## src/rtl/sap1_pkg.sv

```systemverilog
// sap1_pkg: opcodes, control-word bit positions and microcode words for the SAP-1 controller.
package sap1_pkg;
  typedef logic [11:0] con_t;
  localparam logic [3:0] OP_LDA = 4'h0;
  localparam logic [3:0] OP_ADD = 4'h1;
  localparam logic [3:0] OP_SUB = 4'h2;
  localparam logic [3:0] OP_OUT = 4'hE;
  localparam logic [3:0] OP_HLT = 4'hF;
  localparam int CP = 11;
  localparam int EP = 10;
  localparam int LM_BAR = 9;
  localparam int CE_BAR = 8;
  localparam int LI_BAR = 7;
  localparam int EI_BAR = 6;
  localparam int LA_BAR = 5;
  localparam int EA = 4;
  localparam int SU = 3;
  localparam int EU = 2;
  localparam int LB_BAR = 1;
  localparam int LO_BAR = 0;
  function automatic con_t bit_of(input int b);
    bit_of = '0;
    bit_of[b] = 1'b1;
  endfunction
  // Every word starts from NOP: active-low controls are asserted by clearing their bit.
  localparam con_t CON_NOP = bit_of(LM_BAR) | bit_of(CE_BAR) | bit_of(LI_BAR) | bit_of(EI_BAR)
                           | bit_of(LA_BAR) | bit_of(LB_BAR) | bit_of(LO_BAR);
  localparam con_t CON_T1 = (CON_NOP | bit_of(EP)) & ~bit_of(LM_BAR);
  localparam con_t CON_T2 = CON_NOP | bit_of(CP);
  localparam con_t CON_T3 = CON_NOP & ~bit_of(CE_BAR) & ~bit_of(LI_BAR);
  localparam con_t CON_IR_ADDR = CON_NOP & ~bit_of(LM_BAR) & ~bit_of(EI_BAR);
  localparam con_t CON_LDA_T5 = CON_NOP & ~bit_of(CE_BAR) & ~bit_of(LA_BAR);
  localparam con_t CON_ALU_T5 = CON_NOP & ~bit_of(CE_BAR) & ~bit_of(LB_BAR);
  localparam con_t CON_ADD_T6 = (CON_NOP | bit_of(EU)) & ~bit_of(LA_BAR);
  localparam con_t CON_SUB_T6 = CON_ADD_T6 | bit_of(SU);
  localparam con_t CON_OUT_T4 = (CON_NOP | bit_of(EA)) & ~bit_of(LO_BAR);
  function automatic con_t exec_word(input logic [1:0] step, input logic [3:0] op);
    case (op)
      OP_LDA: exec_word = step == 2'd0 ? CON_IR_ADDR : step == 2'd1 ? CON_LDA_T5 : CON_NOP;
      OP_ADD: exec_word = step == 2'd0 ? CON_IR_ADDR : step == 2'd1 ? CON_ALU_T5 : CON_ADD_T6;
      OP_SUB: exec_word = step == 2'd0 ? CON_IR_ADDR : step == 2'd1 ? CON_ALU_T5 : CON_SUB_T6;
      OP_OUT: exec_word = step == 2'd0 ? CON_OUT_T4 : CON_NOP;
      default: exec_word = CON_NOP;
    endcase
  endfunction
endpackage

```

## src/rtl/sap1_tstate_monitor.sv

```systemverilog
// sap1_tstate_monitor: checks the ring counter's one-hot stream and flags the T[STATES]->T1 wrap.
module sap1_tstate_monitor
  import sap1_pkg::*;
#(
  parameter int STATES = 6
) (
  input  logic              CLK,
  input  logic              CLR_bar,
  input  logic [STATES-1:0] state,
  output logic              err,
  output logic              wrap
);
  localparam logic [STATES-1:0] T1 = STATES'(1);
  logic [STATES-1:0] prev_state;
  logic bad;
  always_comb begin
    bad = !$onehot(state) || (state != prev_state && state != {prev_state[STATES-2:0], prev_state[STATES-1]});
    wrap = prev_state[STATES-1] && state == T1 && !bad;
  end
  always_ff @(posedge CLK or negedge CLR_bar) begin
    if (!CLR_bar) begin
      prev_state <= T1;
      err <= 1'b0;
    end else begin
      prev_state <= state;
      err <= err | bad;
    end
  end
endmodule

```

## src/rtl/sap1_controller.sv

```systemverilog
// sap1_controller: decodes T-state and opcode into the SAP-1 control word; tracks halt and instruction count.
module sap1_controller
  import sap1_pkg::*;
#(
  parameter int STATES = 6
) (
  input  logic              CLK,
  input  logic              CLR_bar,
  input  logic [STATES-1:0] state,
  input  logic [3:0]        opcode,
  output logic [11:0]       con,
  output logic              hlt,
  output logic              err,
  output logic [7:0]        icount
);
  logic wrap;
  con_t word;
  sap1_tstate_monitor #(.STATES(STATES)) u_mon (
    .CLK(CLK),
    .CLR_bar(CLR_bar),
    .state(state),
    .err(err),
    .wrap(wrap)
  );
  always_comb begin
    word = state[0] ? CON_T1 : state[1] ? CON_T2 : state[2] ? CON_T3 :
           state[3] ? exec_word(2'd0, opcode) : state[4] ? exec_word(2'd1, opcode) :
           state[5] ? exec_word(2'd2, opcode) : CON_NOP;
    con = (!CLR_bar || hlt || err || !$onehot(state)) ? CON_NOP : word;
  end
  always_ff @(posedge CLK or negedge CLR_bar) begin
    if (!CLR_bar) begin
      hlt <= 1'b0;
      icount <= 8'd0;
    end else begin
      hlt <= hlt | (state == STATES'(8) && opcode == OP_HLT);
      if (wrap && !hlt && !err) icount <= icount + 8'd1;
    end
  end
endmodule
```

## config.mk

```make
export PLATFORM = asap7
export DESIGN_NAME = sap1_controller
export DESIGN_NICKNAME = d
export VERILOG_FILES = /design/src/rtl/sap1_pkg.sv /design/src/rtl/sap1_tstate_monitor.sv /design/src/rtl/sap1_controller.sv
export SDC_FILE = /design/constraint.sdc
export NUM_CORES = 1
export LEC_CHECK = 0
export BUFFER_PORTS_ARGS = -buffer_cell BUFx4_ASAP7_75t_R
export CAP_MARGIN = 0
export CELL_PAD_IN_SITES_DETAIL_PLACEMENT = 1
export CELL_PAD_IN_SITES_GLOBAL_PLACEMENT = 1
export CORE_MARGIN = 1.2
export CORE_UTILIZATION = 42
export CORNER = WC
export DETAILED_ROUTE_END_ITERATION = 10
export GPL_TIMING_DRIVEN = 0
export PLACE_DENSITY = 0.78
export SYNTH_ARGS = -nofsm -noshare
export SYNTH_HDL_FRONTEND = slang
export SYNTH_SLANG_ARGS = --single-unit
```

## constraint.sdc

```tcl
# times in ps, capacitances in fF
create_clock -name CLK -period 670 [get_ports CLK]
set_input_delay 134 -clock CLK [delete_from_list [all_inputs] [get_ports CLK]]
set_output_delay 134 -clock CLK [all_outputs]
set_load 1 [all_outputs]
```

## asap7_excerpts/config.mk

```make
# Some lines of asap7/config.mk
# A value set with ?= is a default, which the design's own settings replace.
export DONT_USE_CELLS          = *x1p*_ASAP7* *xp*_ASAP7*
export DONT_USE_CELLS          += SDF* ICG*
export PLACE_DENSITY ?= 0.60
export MIN_ROUTING_LAYER       ?= M2
export MIN_CLK_ROUTING_LAYER   ?= M4
export MAX_ROUTING_LAYER       ?= M7
```

## asap7_excerpts/tech.lef

```lef
# Some lines of asap7/lef/asap7_tech_1x_201209.lef
LAYER M2
  TYPE ROUTING ;
  DIRECTION HORIZONTAL ;
  WIDTH 0.018 ;
  PITCH 0.045 0.036 ;
END M2
LAYER M3
  TYPE ROUTING ;
  DIRECTION VERTICAL ;
  PITCH 0.036 ;
  WIDTH 0.018 ;
END M3
LAYER M4
  TYPE ROUTING ;
  DIRECTION HORIZONTAL ;
  PITCH 0.048 ;
  WIDTH 0.024 ;
END M4
LAYER M5
  TYPE ROUTING ;
  DIRECTION VERTICAL ;
  PITCH 0.048 ;
  WIDTH 0.024 ;
END M5
LAYER M6
  TYPE ROUTING ;
  DIRECTION HORIZONTAL ;
  PITCH 0.064 ;
  WIDTH 0.032 ;
END M6
LAYER M7
  TYPE ROUTING ;
  DIRECTION VERTICAL ;
  PITCH 0.064 ;
  WIDTH 0.032 ;
  TYPE ROUTING ;
  DIRECTION VERTICAL ;
END M7
# Some lines of asap7/lef/asap7sc7p5t_28_R_1x_220121a.lef
SITE asap7sc7p5t
  CLASS CORE ;
  SIZE 0.054 BY 0.270 ;
END asap7sc7p5t
```

## asap7_excerpts/setRC.tcl

```tcl
# Some lines of asap7/setRC.tcl
# kohm/um and fF/um, for estimates until the routed wires are extracted.
set_layer_rc -layer M2 -resistance 4.62311E-02 -capacitance 1.84542E-01
set_layer_rc -layer M3 -resistance 3.63251E-02 -capacitance 1.53955E-01
set_layer_rc -layer M4 -resistance 2.03083E-02 -capacitance 1.89434E-01
set_layer_rc -layer M5 -resistance 1.93005E-02 -capacitance 1.71593E-01
set_layer_rc -layer M6 -resistance 1.18619E-02 -capacitance 1.76146E-01
set_layer_rc -layer M7 -resistance 1.25311E-02 -capacitance 1.47030E-01
set_wire_rc -signal -resistance 3.23151E-02 -capacitance 1.73323E-01
set_wire_rc -clock -resistance 5.13971E-02 -capacitance 1.44549E-01
```

## asap7_excerpts/cells.lib

```liberty
/* Excerpt of the cell library that the flow read, with its values unchanged. Cells: for some kinds
   of gate, the type with the most total area after synthesis of run 1. Some cells of the worst
   setup path after layout of run 1 are included. Delay tables are given for some arcs of that path,
   cut to the rows and columns near its slews and loads. Where several tables fit an arc's edges,
   the slowest sets its delay; tables that set no delay on this path are left out. Units and nominal
   conditions, the same in each file, are given once. Everything else is left out. */
/* asap7/lib/NLDM/asap7sc7p5t_AO_RVT_SS_nldm_211120.lib.gz */
library (asap7sc7p5t_AO_RVT_SS_nldm_211120) {
  delay_model : table_lookup;
  capacitive_load_unit (1,ff);
  leakage_power_unit : "1pW";
  time_unit : "1ps";
  voltage_unit : "1V";
  input_threshold_pct_fall : 50;
  input_threshold_pct_rise : 50;
  nom_temperature : 100;
  nom_voltage : 0.63;
  output_threshold_pct_fall : 50;
  output_threshold_pct_rise : 50;
  slew_lower_threshold_pct_fall : 10;
  slew_lower_threshold_pct_rise : 10;
  slew_upper_threshold_pct_fall : 90;
  slew_upper_threshold_pct_rise : 90;
  operating_conditions (PVT_0P63V_100C) {
    process : 1;
    temperature : 100;
    voltage : 0.63;
  }
  lu_table_template (delay_template_7x7_x1) {
    variable_1 : input_net_transition;
    variable_2 : total_output_net_capacitance;
  }
  cell (AO32x1_ASAP7_75t_R) {
    area : 0.11664;
    pin (Y) {
      direction : output;
      function : "(A1 * A2 * A3) + (B1 * B2)";
      max_capacitance : 46.08;
      timing () {
        related_pin : "B1";
        timing_sense : positive_unate;
        timing_type : combinational;
        when : "(A1 * A2 * !A3 * B2)";
        cell_fall (delay_template_7x7_x1) {
          index_1 ("10, 20, 40");
          index_2 ("0.72, 1.44, 2.88");
          values ( \
            "43.5939, 48.8593, 57.5465", \
            "46.2675, 51.5442, 60.2453", \
            "52.4547, 57.7129, 66.4182" \
          );
        }
      }
    }
    pin (A1) {
      direction : input;
      capacitance : 0.466978;
    }
    pin (A2) {
      direction : input;
      capacitance : 0.382854;
    }
    pin (A3) {
      direction : input;
      capacitance : 0.431154;
    }
    pin (B1) {
      direction : input;
      capacitance : 0.415392;
    }
    pin (B2) {
      direction : input;
      capacitance : 0.373094;
    }
  }
}
/* asap7/lib/NLDM/asap7sc7p5t_INVBUF_RVT_SS_nldm_220122.lib.gz */
library (asap7sc7p5t_INVBUF_RVT_SS_nldm_211120) {
  lu_table_template (delay_template_7x7_x1) {
    variable_1 : input_net_transition;
    variable_2 : total_output_net_capacitance;
  }
  cell (BUFx3_ASAP7_75t_R) {
    area : 0.08748;
    pin (Y) {
      direction : output;
      function : "A";
      max_capacitance : 92.16;
      timing () {
        related_pin : "A";
        timing_sense : positive_unate;
        timing_type : combinational;
        cell_fall (delay_template_7x7_x1) {
          index_1 ("10, 20, 40");
          index_2 ("2.88, 5.76, 11.52");
          values ( \
            "29.8185, 35.4588, 45.4512", \
            "33.4763, 39.1304, 49.1311", \
            "40.4033, 46.0787, 56.0753" \
          );
        }
      }
    }
    pin (A) {
      direction : input;
      capacitance : 0.587707;
    }
  }
  cell (BUFx4_ASAP7_75t_R) {
    area : 0.10206;
    pin (Y) {
      direction : output;
      function : "A";
      max_capacitance : 184.32;
      timing () {
        related_pin : "A";
        timing_sense : positive_unate;
        timing_type : combinational;
        cell_fall (delay_template_7x7_x1) {
          index_1 ("5, 10, 20");
          index_2 ("2.88, 5.76");
          values ( \
            "39.754, 45.3062", \
            "41.3493, 46.899", \
            "44.8485, 50.4083" \
          );
        }
      }
    }
    pin (A) {
      direction : input;
      capacitance : 0.511385;
    }
  }
  cell (INVx1_ASAP7_75t_R) {
    area : 0.04374;
    leakage_power () {
      value : 707.158;
    }
    pin (Y) {
      direction : output;
      function : "!A";
      max_capacitance : 46.08;
    }
    pin (A) {
      direction : input;
      capacitance : 0.578766;
    }
  }
}
/* asap7/lib/NLDM/asap7sc7p5t_OA_RVT_SS_nldm_211120.lib.gz */
library (asap7sc7p5t_OA_RVT_SS_nldm_211120) {
  lu_table_template (delay_template_7x7_x1) {
    variable_1 : input_net_transition;
    variable_2 : total_output_net_capacitance;
  }
  cell (OA211x2_ASAP7_75t_R) {
    area : 0.11664;
    pin (Y) {
      direction : output;
      function : "(A1 * B * C) + (A2 * B * C)";
      max_capacitance : 92.16;
      timing () {
        related_pin : "A1";
        timing_sense : positive_unate;
        timing_type : combinational;
        cell_fall (delay_template_7x7_x1) {
          index_1 ("10, 20");
          index_2 ("1.44, 2.88");
          values ( \
            "49.9649, 56.0692", \
            "52.2261, 58.3237" \
          );
        }
      }
    }
    pin (A1) {
      direction : input;
      capacitance : 0.452518;
    }
    pin (A2) {
      direction : input;
      capacitance : 0.481403;
    }
    pin (B) {
      direction : input;
      capacitance : 0.364942;
    }
    pin (C) {
      direction : input;
      capacitance : 0.375156;
    }
  }
}
/* asap7/lib/NLDM/asap7sc7p5t_SEQ_RVT_SS_nldm_220123.lib */
library (asap7sc7p5t_SEQ_RVT_SS_nldm_220123) {
  cell (DFFASRHQNx1_ASAP7_75t_R) {
    area : 0.37908;
    leakage_power () {
      value : 4004.39;
    }
    pin (QN) {
      direction : output;
      function : "IQN";
      max_capacitance : 46.08;
    }
    pin (CLK) {
      direction : input;
      capacitance : 0.433982;
    }
    pin (D) {
      direction : input;
      capacitance : 0.527811;
    }
    pin (RESETN) {
      direction : input;
      capacitance : 0.704025;
    }
    pin (SETN) {
      direction : input;
      capacitance : 1.02641;
    }
    ff (IQN,IQNN) {
      clear : "!SETN";
      clocked_on : "CLK";
      next_state : "!D";
      preset : "!RESETN";
    }
  }
}
/* asap7/lib/NLDM/asap7sc7p5t_SIMPLE_RVT_SS_nldm_211120.lib.gz */
library (asap7sc7p5t_SIMPLE_RVT_SS_nldm_211120) {
  lu_table_template (delay_template_7x7_x1) {
    variable_1 : input_net_transition;
    variable_2 : total_output_net_capacitance;
  }
  cell (AND2x2_ASAP7_75t_R) {
    area : 0.08748;
    pin (Y) {
      direction : output;
      function : "(A * B)";
      max_capacitance : 92.16;
      timing () {
        related_pin : "B";
        timing_sense : positive_unate;
        timing_type : combinational;
        cell_fall (delay_template_7x7_x1) {
          index_1 ("10, 20, 40");
          index_2 ("1.44, 2.88");
          values ( \
            "30.1334, 34.8366", \
            "33.7086, 38.4094", \
            "40.9098, 45.5245" \
          );
        }
      }
    }
    pin (A) {
      direction : input;
      capacitance : 0.447496;
    }
    pin (B) {
      direction : input;
      capacitance : 0.490388;
    }
  }
  cell (AND3x1_ASAP7_75t_R) {
    area : 0.08748;
    pin (Y) {
      direction : output;
      function : "(A * B * C)";
      max_capacitance : 46.08;
      timing () {
        related_pin : "C";
        timing_sense : positive_unate;
        timing_type : combinational;
        cell_fall (delay_template_7x7_x1) {
          index_1 ("20, 40");
          index_2 ("0.72, 1.44");
          values ( \
            "27.5578, 31.6213", \
            "34.0864, 38.1808" \
          );
        }
      }
    }
    pin (A) {
      direction : input;
      capacitance : 0.548668;
    }
    pin (B) {
      direction : input;
      capacitance : 0.511133;
    }
    pin (C) {
      direction : input;
      capacitance : 0.510343;
    }
  }
  cell (AND4x1_ASAP7_75t_R) {
    area : 0.10206;
    leakage_power () {
      value : 1383.4;
    }
    pin (Y) {
      direction : output;
      function : "(A * B * C * D)";
      max_capacitance : 46.08;
    }
    pin (A) {
      direction : input;
      capacitance : 0.553061;
    }
    pin (B) {
      direction : input;
      capacitance : 0.510941;
    }
    pin (C) {
      direction : input;
      capacitance : 0.507309;
    }
    pin (D) {
      direction : input;
      capacitance : 0.526481;
    }
  }
  cell (OR4x2_ASAP7_75t_R) {
    area : 0.11664;
    pin (Y) {
      direction : output;
      function : "(A) + (B) + (C) + (D)";
      max_capacitance : 92.16;
      timing () {
        related_pin : "C";
        timing_sense : positive_unate;
        timing_type : combinational;
        cell_fall (delay_template_7x7_x1) {
          index_1 ("20, 40");
          index_2 ("1.44, 2.88");
          values ( \
            "72.4896, 79.7931", \
            "75.8682, 83.1875" \
          );
        }
      }
    }
    pin (A) {
      direction : input;
      capacitance : 0.552405;
    }
    pin (B) {
      direction : input;
      capacitance : 0.507768;
    }
    pin (C) {
      direction : input;
      capacitance : 0.505396;
    }
    pin (D) {
      direction : input;
      capacitance : 0.523285;
    }
  }
  cell (XOR2x2_ASAP7_75t_R) {
    area : 0.16038;
    leakage_power () {
      value : 3291.53;
    }
    pin (Y) {
      direction : output;
      function : "(A * !B) + (!A * B)";
      max_capacitance : 92.16;
    }
    pin (A) {
      direction : input;
      capacitance : 0.847255;
    }
    pin (B) {
      direction : input;
      capacitance : 0.901156;
    }
  }
}
```

== After elaboration in Yosys (flattened, before gate mapping) ==
Index checks and enable logic that the tools add are counted.
Storage, ports and cells
  flip-flop bits (word level): 16
  input port bits: 12
Cells by class
  $add $sub $neg: 6
  equal/unequal tests: 9
  multiplexer cells: 10
  bitwise logic cells: 2
  reductions and logical operators: 18
Operators with widths (count)
  $mux 12: 7
  $pmux 10 s2: 1
  $pmux 9 s2: 1
  $ne 6x6->1: 2
  $pmux 6 s2: 1
  $add 8x1->8 const B: 1
  $eq 4x4->1 const B: 2
  $add 1x1->2: 3
  $eq 6x1->1 const B: 1
  $eq 6x4->1 const B: 1
  $logic_and 1x1->1: 6
  $logic_not 1->1: 5
  $eq 4x1->1 const B: 1
  $eq 4x2->1 const B: 1
  $logic_not 4->1: 1
  $logic_or 1x1->1: 4
  $add 2x3->3: 1
  $add 3x3->3: 1
  $eq 3x1->1 const B: 1
  $reduce_or 3->1: 1
  $or 1x1->1: 2
  $reduce_or 2->1: 1

== Logic depth before layout (Yosys ltp) ==
Gate-level depths: netlist of run 1.
  depth in word-level cells: 10
  gate-level depth with buffers: 7
  depth with buffers taken out: 5

== By module ==
From an unflattened synthesis of run 1, not the netlist that was laid out.
Second synthesis, totals
  cell total of the unflattened synthesis: 139
  area, all modules: 18.619 sq um
By module, submodules not included
  sap1_controller: times used 1, cells an instance 94, area each 11.402 sq um
  sap1_tstate_monitor: times used 1, cells an instance 45, area each 7.217 sq um

== Least setup slack after synthesis of run 1 ==
OpenSTA, ideal clock, no wires.
  path type: input to output
  from: input port state[5]
  to: output port con[0]
  arrival: 435.6 ps
  required time: 536.0 ps
  slack: 100.4 ps
  stages on the path: 7
  path buffers: 2
  path through: BUFx3 -> OR4x2 -> AO32x1 -> OA211x2 -> BUFx4f -> NAND3x1 -> OR4x1
Between the ends
  cells in the longest elaborated chain, start to end: 7
Ends and longest elaborated chain
  start: declaration: line sap1_controller.sv:9  | input logic [STATES-1:0] state,
  parallel branches: the longest is 6 deep, another holds $add 3x3->3
  $mux 12 (*): line sap1_controller.sv:29  | con = (!CLR_bar || hlt || err || !$onehot(state)) ? CON_NOP : word;
  end: declaration: line sap1_controller.sv:11  | output logic [11:0] con,
Every way passes the cells marked *.

== Worst setup path after layout of run 1 ==
  from: input port state[5]
  to: output port con[10]
Between the ends
  cells in the longest elaborated chain, start to end: 6
Ends and longest elaborated chain (line)
  $add 1x1->2 (not written as such): sap1_controller.sv:29
  $add 3x3->3
  $eq 3x1->1
  $logic_not 1->1: sap1_controller.sv:29
  $logic_or 1x1->1: sap1_controller.sv:29
  $mux 12: sap1_controller.sv:29
No other way between the ends.

== Cells and area after synthesis of run 1, for the excerpt's cell types ==
Cells by type
  DFFASRHQNx1: count 16, total area 6.065 sq um
  XOR2x2: count 12, total area 1.925 sq um
  INVx1: count 22, total area 0.962 sq um
  AND4x1: count 7, total area 0.714 sq um
  AND3x1: count 7, total area 0.612 sq um
  BUFx3: count 4, total area 0.350 sq um
  OR4x2: count 3, total area 0.350 sq um
  AND2x2: count 3, total area 0.262 sq um
  AO32x1: count 1, total area 0.117 sq um
  OA211x2: count 1, total area 0.117 sq um
  other types (22): count 54, total area 6.576 sq um
  total: count 130, total area 18.050 sq um

== Cell delays on the worst setup path of the routed design of run 1 ==
Loads are pin plus wire capacitance. Wire resistance can move a delay away from a plain table lookup.
Start of the path
  path type: input to output
  arrival at the input port: 134.0 ps
Arc by arc
  BUFx4: timing arc A->Y, transitions fall->fall, wire delay to the input 0.0 ps, input transition 0.1 ps, load 1.27 fF, arc delay 35.1 ps, arrival at the output 169.1 ps
  BUFx3: timing arc A->Y, transitions fall->fall, wire delay to the input 0.1 ps, input transition 16.4 ps, load 7.04 fF, arc delay 39.2 ps, arrival at the output 208.4 ps
  OR4x2: timing arc C->Y, transitions fall->fall, wire delay to the input 1.9 ps, input transition 33.0 ps, load 0.58 fF, arc delay 70.3 ps, arrival at the output 280.6 ps
  AO32x1: timing arc B1->Y, transitions fall->fall, wire delay to the input 0.0 ps, input transition 22.7 ps, load 0.57 fF, arc delay 46.0 ps, arrival at the output 326.6 ps
  OA211x2: timing arc A1->Y, transitions fall->fall, wire delay to the input 0.0 ps, input transition 16.8 ps, load 1.74 fF, arc delay 52.7 ps, arrival at the output 379.4 ps
  AND3x1: timing arc C->Y, transitions fall->fall, wire delay to the input 0.2 ps, input transition 25.8 ps, load 0.75 fF, arc delay 29.6 ps, arrival at the output 409.3 ps
  BUFx3: timing arc A->Y, transitions fall->fall, wire delay to the input 0.1 ps, input transition 14.1 ps, load 7.98 fF, arc delay 40.2 ps, arrival at the output 449.5 ps
  AND2x2: timing arc B->Y, transitions fall->fall, wire delay to the input 1.3 ps, input transition 35.7 ps, load 0.57 fF, arc delay 36.6 ps, arrival at the output 487.4 ps
  BUFx4: timing arc A->Y, transitions fall->fall, wire delay to the input 0.0 ps, input transition 11.5 ps, load 1.46 fF, arc delay 39.1 ps, arrival at the output 526.6 ps
End of the path
  arrival: 526.7 ps
  required time: 536.0 ps
  slack: 9.3 ps

==> summary.md, run 1 <==
| Metric | Value |
|---|---|
| Reg2Reg Setup Slack | 244 ps |
| Antenna Nets Post-Route | 0 |
| CTS tree | built |
| Final setup vio count | 0 |
| Max Clk Rate | 1510 MHz |
| CP max stage cell | OR4x2 |
| Layout area overhead | 30.9% |
| Cells after synthesis | 130 |
| I/O pins | 34 |
| Port buffer count | 31 |
| Final Cycle Share | 98.6% |
| Crit path launch type | input port |
| Most area-hungry cell type in the Yosys netlist | DFFASRHQNx1 |
| Min setup slack post-route | 9.26 ps |
| Worst-margin pin slew | 95.4 ps |
| Largest net degree at the start of global routing | 19 |
| TNS Setup | 0 ps |
| WL M4 | 19 microns |
| Worst Clk Skew | 5.36 ps |
| Share of cells above drive strength 1 | 42.2% |
| Synth Register Bits | 16 |
| M3 WL post-DR | 199 microns |
| Synth cell types | 32 |
| Total number of vias | 1376 |
| GR Util All Layers | 6.25% |
| Initial Util | 44.9% |
| Post-CTS Hold Fix Bufs | 0 |
| Setup Buffers After CTS | 0 |
| Area share of the largest cell type after synthesis | 33.6% |
| Crit end category | output pin |
| Cell Area, Synth | 18.1 sq um |
| Later-pin clock latency in the skew report | 67 ps |
| Crit Path Max Fanout | 9 |
| Internal power | 0.0314 mW |
| Total iterations of the first detailed-routing run | 2 |
| Drt drc | 0 |
| Grt ovf | 0 |
| Cell count after placement | 222 |
| Crit path DAT | 527 ps |
| Worst vdd ir | 0.000814 V |
| Most frequent cells in the layout | BUFx4 (31), INVx1 (21), DFFASRHQNx1 (16), TIEHIx1 (16), XOR2x2 (12) |
| GPL Wtd Cong | 0.509 |
| Syn avg cell area | 0.139 sq um |
| Pre-CTS WS | -1.09 ps |
| Slew headroom | 70.2% |
| Seq/Total Area, Yosys | 33.6% |
| Num CTS Buffers | 3 |
| Fin. max-slew vios | 0 |
| Slowest stage delay, CP | 70 ps |
| CP cell instances | BUFx4 -> BUFx3 -> OR4x2 -> AO32x1 -> OA211x2 -> AND3x1 -> BUFx3 -> AND2x2 -> BUFx4 |
| Switching power | 0.0131 mW |
| Clock Power Share | 33.8% |
| Post-DP HPWL | 314 microns |
| Die W | 8.96 microns |
| Final net count | 193 |
| Status | completed |
| Fin cells | 226 |
| Routed wire length per instance | 1.73 microns |
| Core region area | 40.2 sq um |
| Worst setup path class | in2out |
| Leakage | 278 nW |
| Pwr dens | 1900 mW/mm^2 |
| Final wirelength | 392 microns |
| Root buf cell | BUFx2 |
| FP Rows | 23 |
| Clock H-tree levels | 1 |
| DRT iter0 DRCs | 47 |
| Final Hold Fails | 0 |
| Switching part of the total | 29.3% |
| Share of power burned in registers | 42.3% |
| Global-route wire length before repair | 629 microns |
| WL M2 | 147 microns |
| Vias in the first global route | 1369 |
| CTS Buffer Depth | 2 |
| Drt via density | 6.09 |
| RSZ-0062 raised after global routing | false |
| Top post-synthesis cells by area | DFFASRHQNx1 (34%), XOR2x2 (11%), INVx1 (5.3%) |
| Diode count | 0 |
| Yosys warnings | 1 |
| Die H | 8.96 microns |
| Worst EP required | 536 ps |
| Overall power | 0.0448 mW |
| Worst min path class | in2async |
| FF-to-FF path depth | 6 |
| Most common cell after layout, fill and taps aside | BUFx4 |
| Final min period | 661 ps |
| Die area | 80.2 sq um |
| Worst-path clk slew | 48 ps |
| Fillers | 300 |
| Max cap viols | 0 |
| Clk sinks | 16 |
| Combinational share of power | 24.0% |
-- sequential cells by signal, indices dropped and copies added, names as in the netlist --
| signal | flops |
|---|---|
| hlt | 1 |
| u_mon.err | 1 |
| icount | 8 |
| u_mon.prev_state | 6 |
-- layout make-up --
type	count	area (sq um)	share of cell area, %
Buffer	11	1.17	4.94
Multi-Input combinational cell	80	9.81	41.5
Sequential cell	16	6.07	25.7
Tie cell	16	0.700	2.96
Timing Repair Buffer	31	3.16	13.4
Tap cell	46	1.34	5.68
Inverter	22	0.977	4.14
Clock buffer	4	0.394	1.67
-- power groups by stage --
stage          registers (mW)  clock network, mW  logic, mW
2_1_floorplan          0.0195                  0    0.00791
3_3_place_gp           0.0195                  0     0.0105
3_5_place_dp           0.0195                  0     0.0107
4_1_cts                0.0190             0.0153     0.0108
5_1_grt                0.0190             0.0160     0.0113
6_report               0.0189             0.0151     0.0108
-- path summary, 6_finish.rpt --
check	start	endpoint
setup reg to reg	u_mon.prev_state[1]	icount[5]
max in group asynchronous	CLR_bar	u_mon.prev_state[0]
setup / recovery	state[5]	con[10]
min in group CLK	state[4]	u_mon.prev_state[4]
hold reg to reg	icount[7]	icount[7]
hold / removal	CLR_bar	icount[7]
-- cell families after synthesis --
group | count (synthesis) | share of synthesized area, %
compound gates | 11 | 7.11
other cells | 1 | 0.242
buf+inv | 33 | 11.8
xor+xnor | 21 | 19.1
simple gates | 47 | 27.5
fa+ha+maj | 1 | 0.727
flops | 16 | 33.6
-- per-layer routing --
metal / vias up / track usage (%) / share of wire, %
M7: - / 0 / 0
M6: 0 / 0 / 0
M5: 0 / 3.42 / 6.6
M4: 33 / 1.77 / 4.8
M3: 62 / 12.7 / 51
M2: 770 / 12.7 / 38
M1: 511 / - / -
-- metrics by stage --
stage	area [sq um]	utilization, %	hold slack, ps
global route	23.6	58.7	63.3
global placement	23.2	57.7	85.6
finish	23.6	58.7	66.3
detailed placement	23.2	57.7	87.3
CTS	23.6	58.7	66.7
floorplan	18.7	-	83.1
-- critical path, delay by kind of cell --
kind / cells / cell delay [ps]
AO/OA/AOI/OAI: 2 / 99
AND/OR/NAND/NOR: 3 / 137
buffers and inverters: 4 / 154
-- Yosys cell counts --
master / n
BUFx4f: 2
OR4x2: 3
XNOR2x1: 5
NOR2x1: 5
AND4x1: 7
OR5x1: 2
AO32x1: 1
OA21x2: 1
OR3x1: 3
NAND3x1: 1
AND5x1: 3
AND4x2: 3
AO22x1: 1
OA211x2: 1
TIEHIx1: 1
AOI211x1: 1
OR4x1: 5
DFFASRHQNx1: 16
BUFx2: 2
XOR2x2: 12
AND3x1: 7
MAJx2: 1
NOR3x2: 1
BUFx3: 4
INVx1: 22
NOR3x1: 1
AO21x1: 2
OAI21x1: 4
BUFx6f: 3
NAND2x1: 3
AND2x2: 3
XNOR2x2: 4
-- timing repair --
item                                   CTS  global route
endpoints found under the hold margin    0             0
gates resized for setup                  1             0
setup endpoints to repair                1             0
Note: power is estimated with default switching activity, not from simulation.
==> run 2: changes to the inputs <==
- ABC_AREA: default -> 1
- CORE_UTILIZATION: 42 -> 44
- PLACE_DENSITY: 0.78 -> 0.79
==> run 2 against run 1 <==
Wire length is 11% higher. Via count increased by 5.6%. Hold slack gained 2.9 ps. Setup slack improved by 42 ps. Clock power is essentially flat. Final cell count increased by 19%. Flip-flop and latch count did not move. Largest cell class unchanged. Largest power group unchanged. Highest routed layer unchanged.
==> summary.md, run 2 <==
| Metric | Value |
|---|---|
| Grt ovf | 0 |
| Pwr dens | 1500 mW/mm^2 |
| I/O pins | 34 |
| Total iterations of the first detailed-routing run | 2 |
| Slew headroom | 47.0% |
| Switching power | 0.0142 mW |
| Die W | 9.58 microns |
| Post-DP HPWL | 368 microns |
| Most common cell after layout, fill and taps aside | BUFx4 |
| Max cap viols | 0 |
| RSZ-0062 raised after global routing | false |
| Top post-synthesis cells by area | DFFASRHQNx1 (27%), NOR2x2 (8.3%), NOR3x1 (7.1%) |
| Crit end category | output pin |
| Later-pin clock latency in the skew report | 67 ps |
| DRT iter0 DRCs | 17 |
| Synth top cells by count | INVx1 (22), DFFASRHQNx1 (16), NAND2x1 (14) |
| Worst vdd ir | 0.000431 V |
| Worst Clk Skew | 5.52 ps |
| Worst min path class | in2async |
| Crit path DAT | 485 ps |
| Final wirelength | 434 microns |
| Initial Util | 45.4% |
| Clk sinks | 16 |
| Combinational share of power | 28.0% |
| Fillers | 382 |
| Synth cell types | 28 |
| FP Rows | 26 |
| Share of cells above drive strength 1 | 41.7% |
| Worst EP required | 536 ps |
| Seq/Total Area, Yosys | 26.7% |
| Most frequent cells in the layout | BUFx4 (33), INVx1 (22), DFFASRHQNx1 (16), TIEHIx1 (16), NAND2x1 (14) |
| Final min period | 619 ps |
| Vias in the first global route | 1573 |
| Area after DPL | 28.2 sq um |
| Worst-path clk slew | 46 ps |
| Cells after synthesis | 164 |
| Final net count | 229 |
| GR Util All Layers | 6.17% |
| GPL Wtd Cong | 0.542 |
| Root buf cell | BUFx2 |
| Worst-margin pin slew | 169 ps |
| Routed wire length per instance | 1.62 microns |
| Setup Buffers After CTS | 0 |
| Biggest regs | icount x8, u_mon.prev_state x6 |
| Final Hold Fails | 0 |
| Drt drc | 0 |
| Top reg by flops | icount |
| Reg2Reg Setup Slack | 258 ps |
| Clock Power Share | 34.5% |
| CTS Buffer Depth | 2 |
| Yosys warnings | 1 |
| CTS resizes | 0 |
| Total number of vias | 1453 |
| Port buffer count | 33 |
| Syn avg cell area | 0.138 sq um |
| Antenna Nets Post-Route | 0 |
| Slowest stage delay, CP | 40 ps |
| Largest register FFs | 8 |
| Core region area | 50.0 sq um |
| Drt via density | 5.42 |
| TNS Setup | 0 ps |
| Crit path launch type | input port |
| Cell Area, Synth | 22.7 sq um |
| Die H | 9.58 microns |
| Layout area overhead | 26.1% |
| Crit Path Max Fanout | 8 |
| Final setup vio count | 0 |
| Final Cycle Share | 92.3% |
| Switching part of the total | 33.2% |
| Die area | 91.8 sq um |
| Clock H-tree levels | 1 |
| Diode count | 0 |
| Leakage | 334 nW |
| Synth Flop Type | DFFASRHQNx1 |
| Worst setup path class | in2out |
| Largest net degree at the start of global routing | 18 |
| Min setup slack post-route | 51.5 ps |
| CP max stage cell | AND3x1 |
| Share of power burned in registers | 37.6% |
| Global-route wire length before repair | 716 microns |
| Fin. max-slew vios | 0 |
| Status | completed |
| Synth Register Bits | 16 |
| CTS tree | built |
| Cell area after layout | 28.6 sq um |
| Num CTS Buffers | 3 |
| Pre-CTS WS | 48.4 ps |
| Internal power | 0.0283 mW |
| Most common cell in the netlist | INVx1 |
| CP cell instances | BUFx4 -> BUFx6f -> NOR2x2 -> INVx3 -> OAI21x1 -> OAI21x1 -> NOR2x2 -> NAND2x2 -> INVx4 -> AND3x1 -> BUFx4 |
| Max Clk Rate | 1620 MHz |
| Most area-hungry cell type in the Yosys netlist | DFFASRHQNx1 |
| FFs w/ async S/R, synth | 100% |
| Area share of the largest cell type after synthesis | 26.7% |
| Post-CTS Hold Fix Bufs | 0 |
[run 2: changes by cell type after synthesis, sizes merged, moves of 6 or more]
cell,delta
XNOR2,-9
AOI21,+11
INV,+9
NOR3,+10
AND4,-10
NOR2,+19
NAND2,+15
BUF,-6
[run 2: final timing paths]
path,start,end,cells past startpoint
min in group CLK,state[3],u_mon.prev_state[3],1
hold / removal,CLR_bar,icount[4],1
setup / recovery,state[4],con[11],11
max in group asynchronous,CLR_bar,u_mon.prev_state[0],1
setup reg to reg,u_mon.prev_state[5],icount[0],7
hold reg to reg,icount[3],icount[3],1
[run 2: layout make-up]
cell class / instances / area (sq um) / area share, %
plain buffers: 5 / 0.846 / 2.95
tie cells: 16 / 0.700 / 2.44
inverters: 31 / 1.59 / 5.55
multi-input cells: 111 / 14.2 / 49.4
flip-flops and latches: 16 / 6.07 / 21.2
repair buffers: 33 / 3.37 / 11.8
clock buffers: 4 / 0.394 / 1.37
well taps: 52 / 1.52 / 5.30
[run 2: kinds of logic after synthesis]
group | synth area share (%)
compound gates | 9.89
xor+xnor | 10.2
buf+inv | 10.7
flops | 26.7
other cells | 0.193
simple gates | 42.3
[run 2: critical path: cells and delay by family]
kind | cells | cell delay (ps)
and+or+nand+nor | 4 | 138
buffers and inverters | 5 | 156
AOI/OAI and AO/OA | 2 | 52
[run 2: stage by stage]
step / hold WS [ps] / std cells / util, % / total power [mW]
after floorplan: 80.8 / 179 / - / 0.0253
after global placement: 83.5 / 264 / 56.4 / 0.0283
after detailed placement: 88.5 / 264 / 56.4 / 0.0286
after CTS: 66.8 / 268 / 57.2 / 0.0432
after global routing: 63.3 / 268 / 57.2 / 0.0446
final: 69.1 / 268 / 57.2 / 0.0428
[run 2: power groups by stage]
stage / combinational, mW / sequential, mW / clock, mW
2_1_floorplan: 0.00879 / 0.0165 / 0
6_report: 0.0120 / 0.0161 / 0.0148
3_5_place_dp: 0.0120 / 0.0166 / 0
3_3_place_gp: 0.0118 / 0.0166 / 0
5_1_grt: 0.0126 / 0.0161 / 0.0159
4_1_cts: 0.0120 / 0.0161 / 0.0151
[run 2: routing by layer]
metal | up-vias | routed length (microns) | track usage [%]
M7 | - | 0 | 0
M6 | 0 | 0 | 0
M5 | 0 | 15 | 1.94
M4 | 17 | 27 | 1.95
M3 | 54 | 234 | 14.1
M2 | 801 | 157 | 11.7
M1 | 581 | - | -
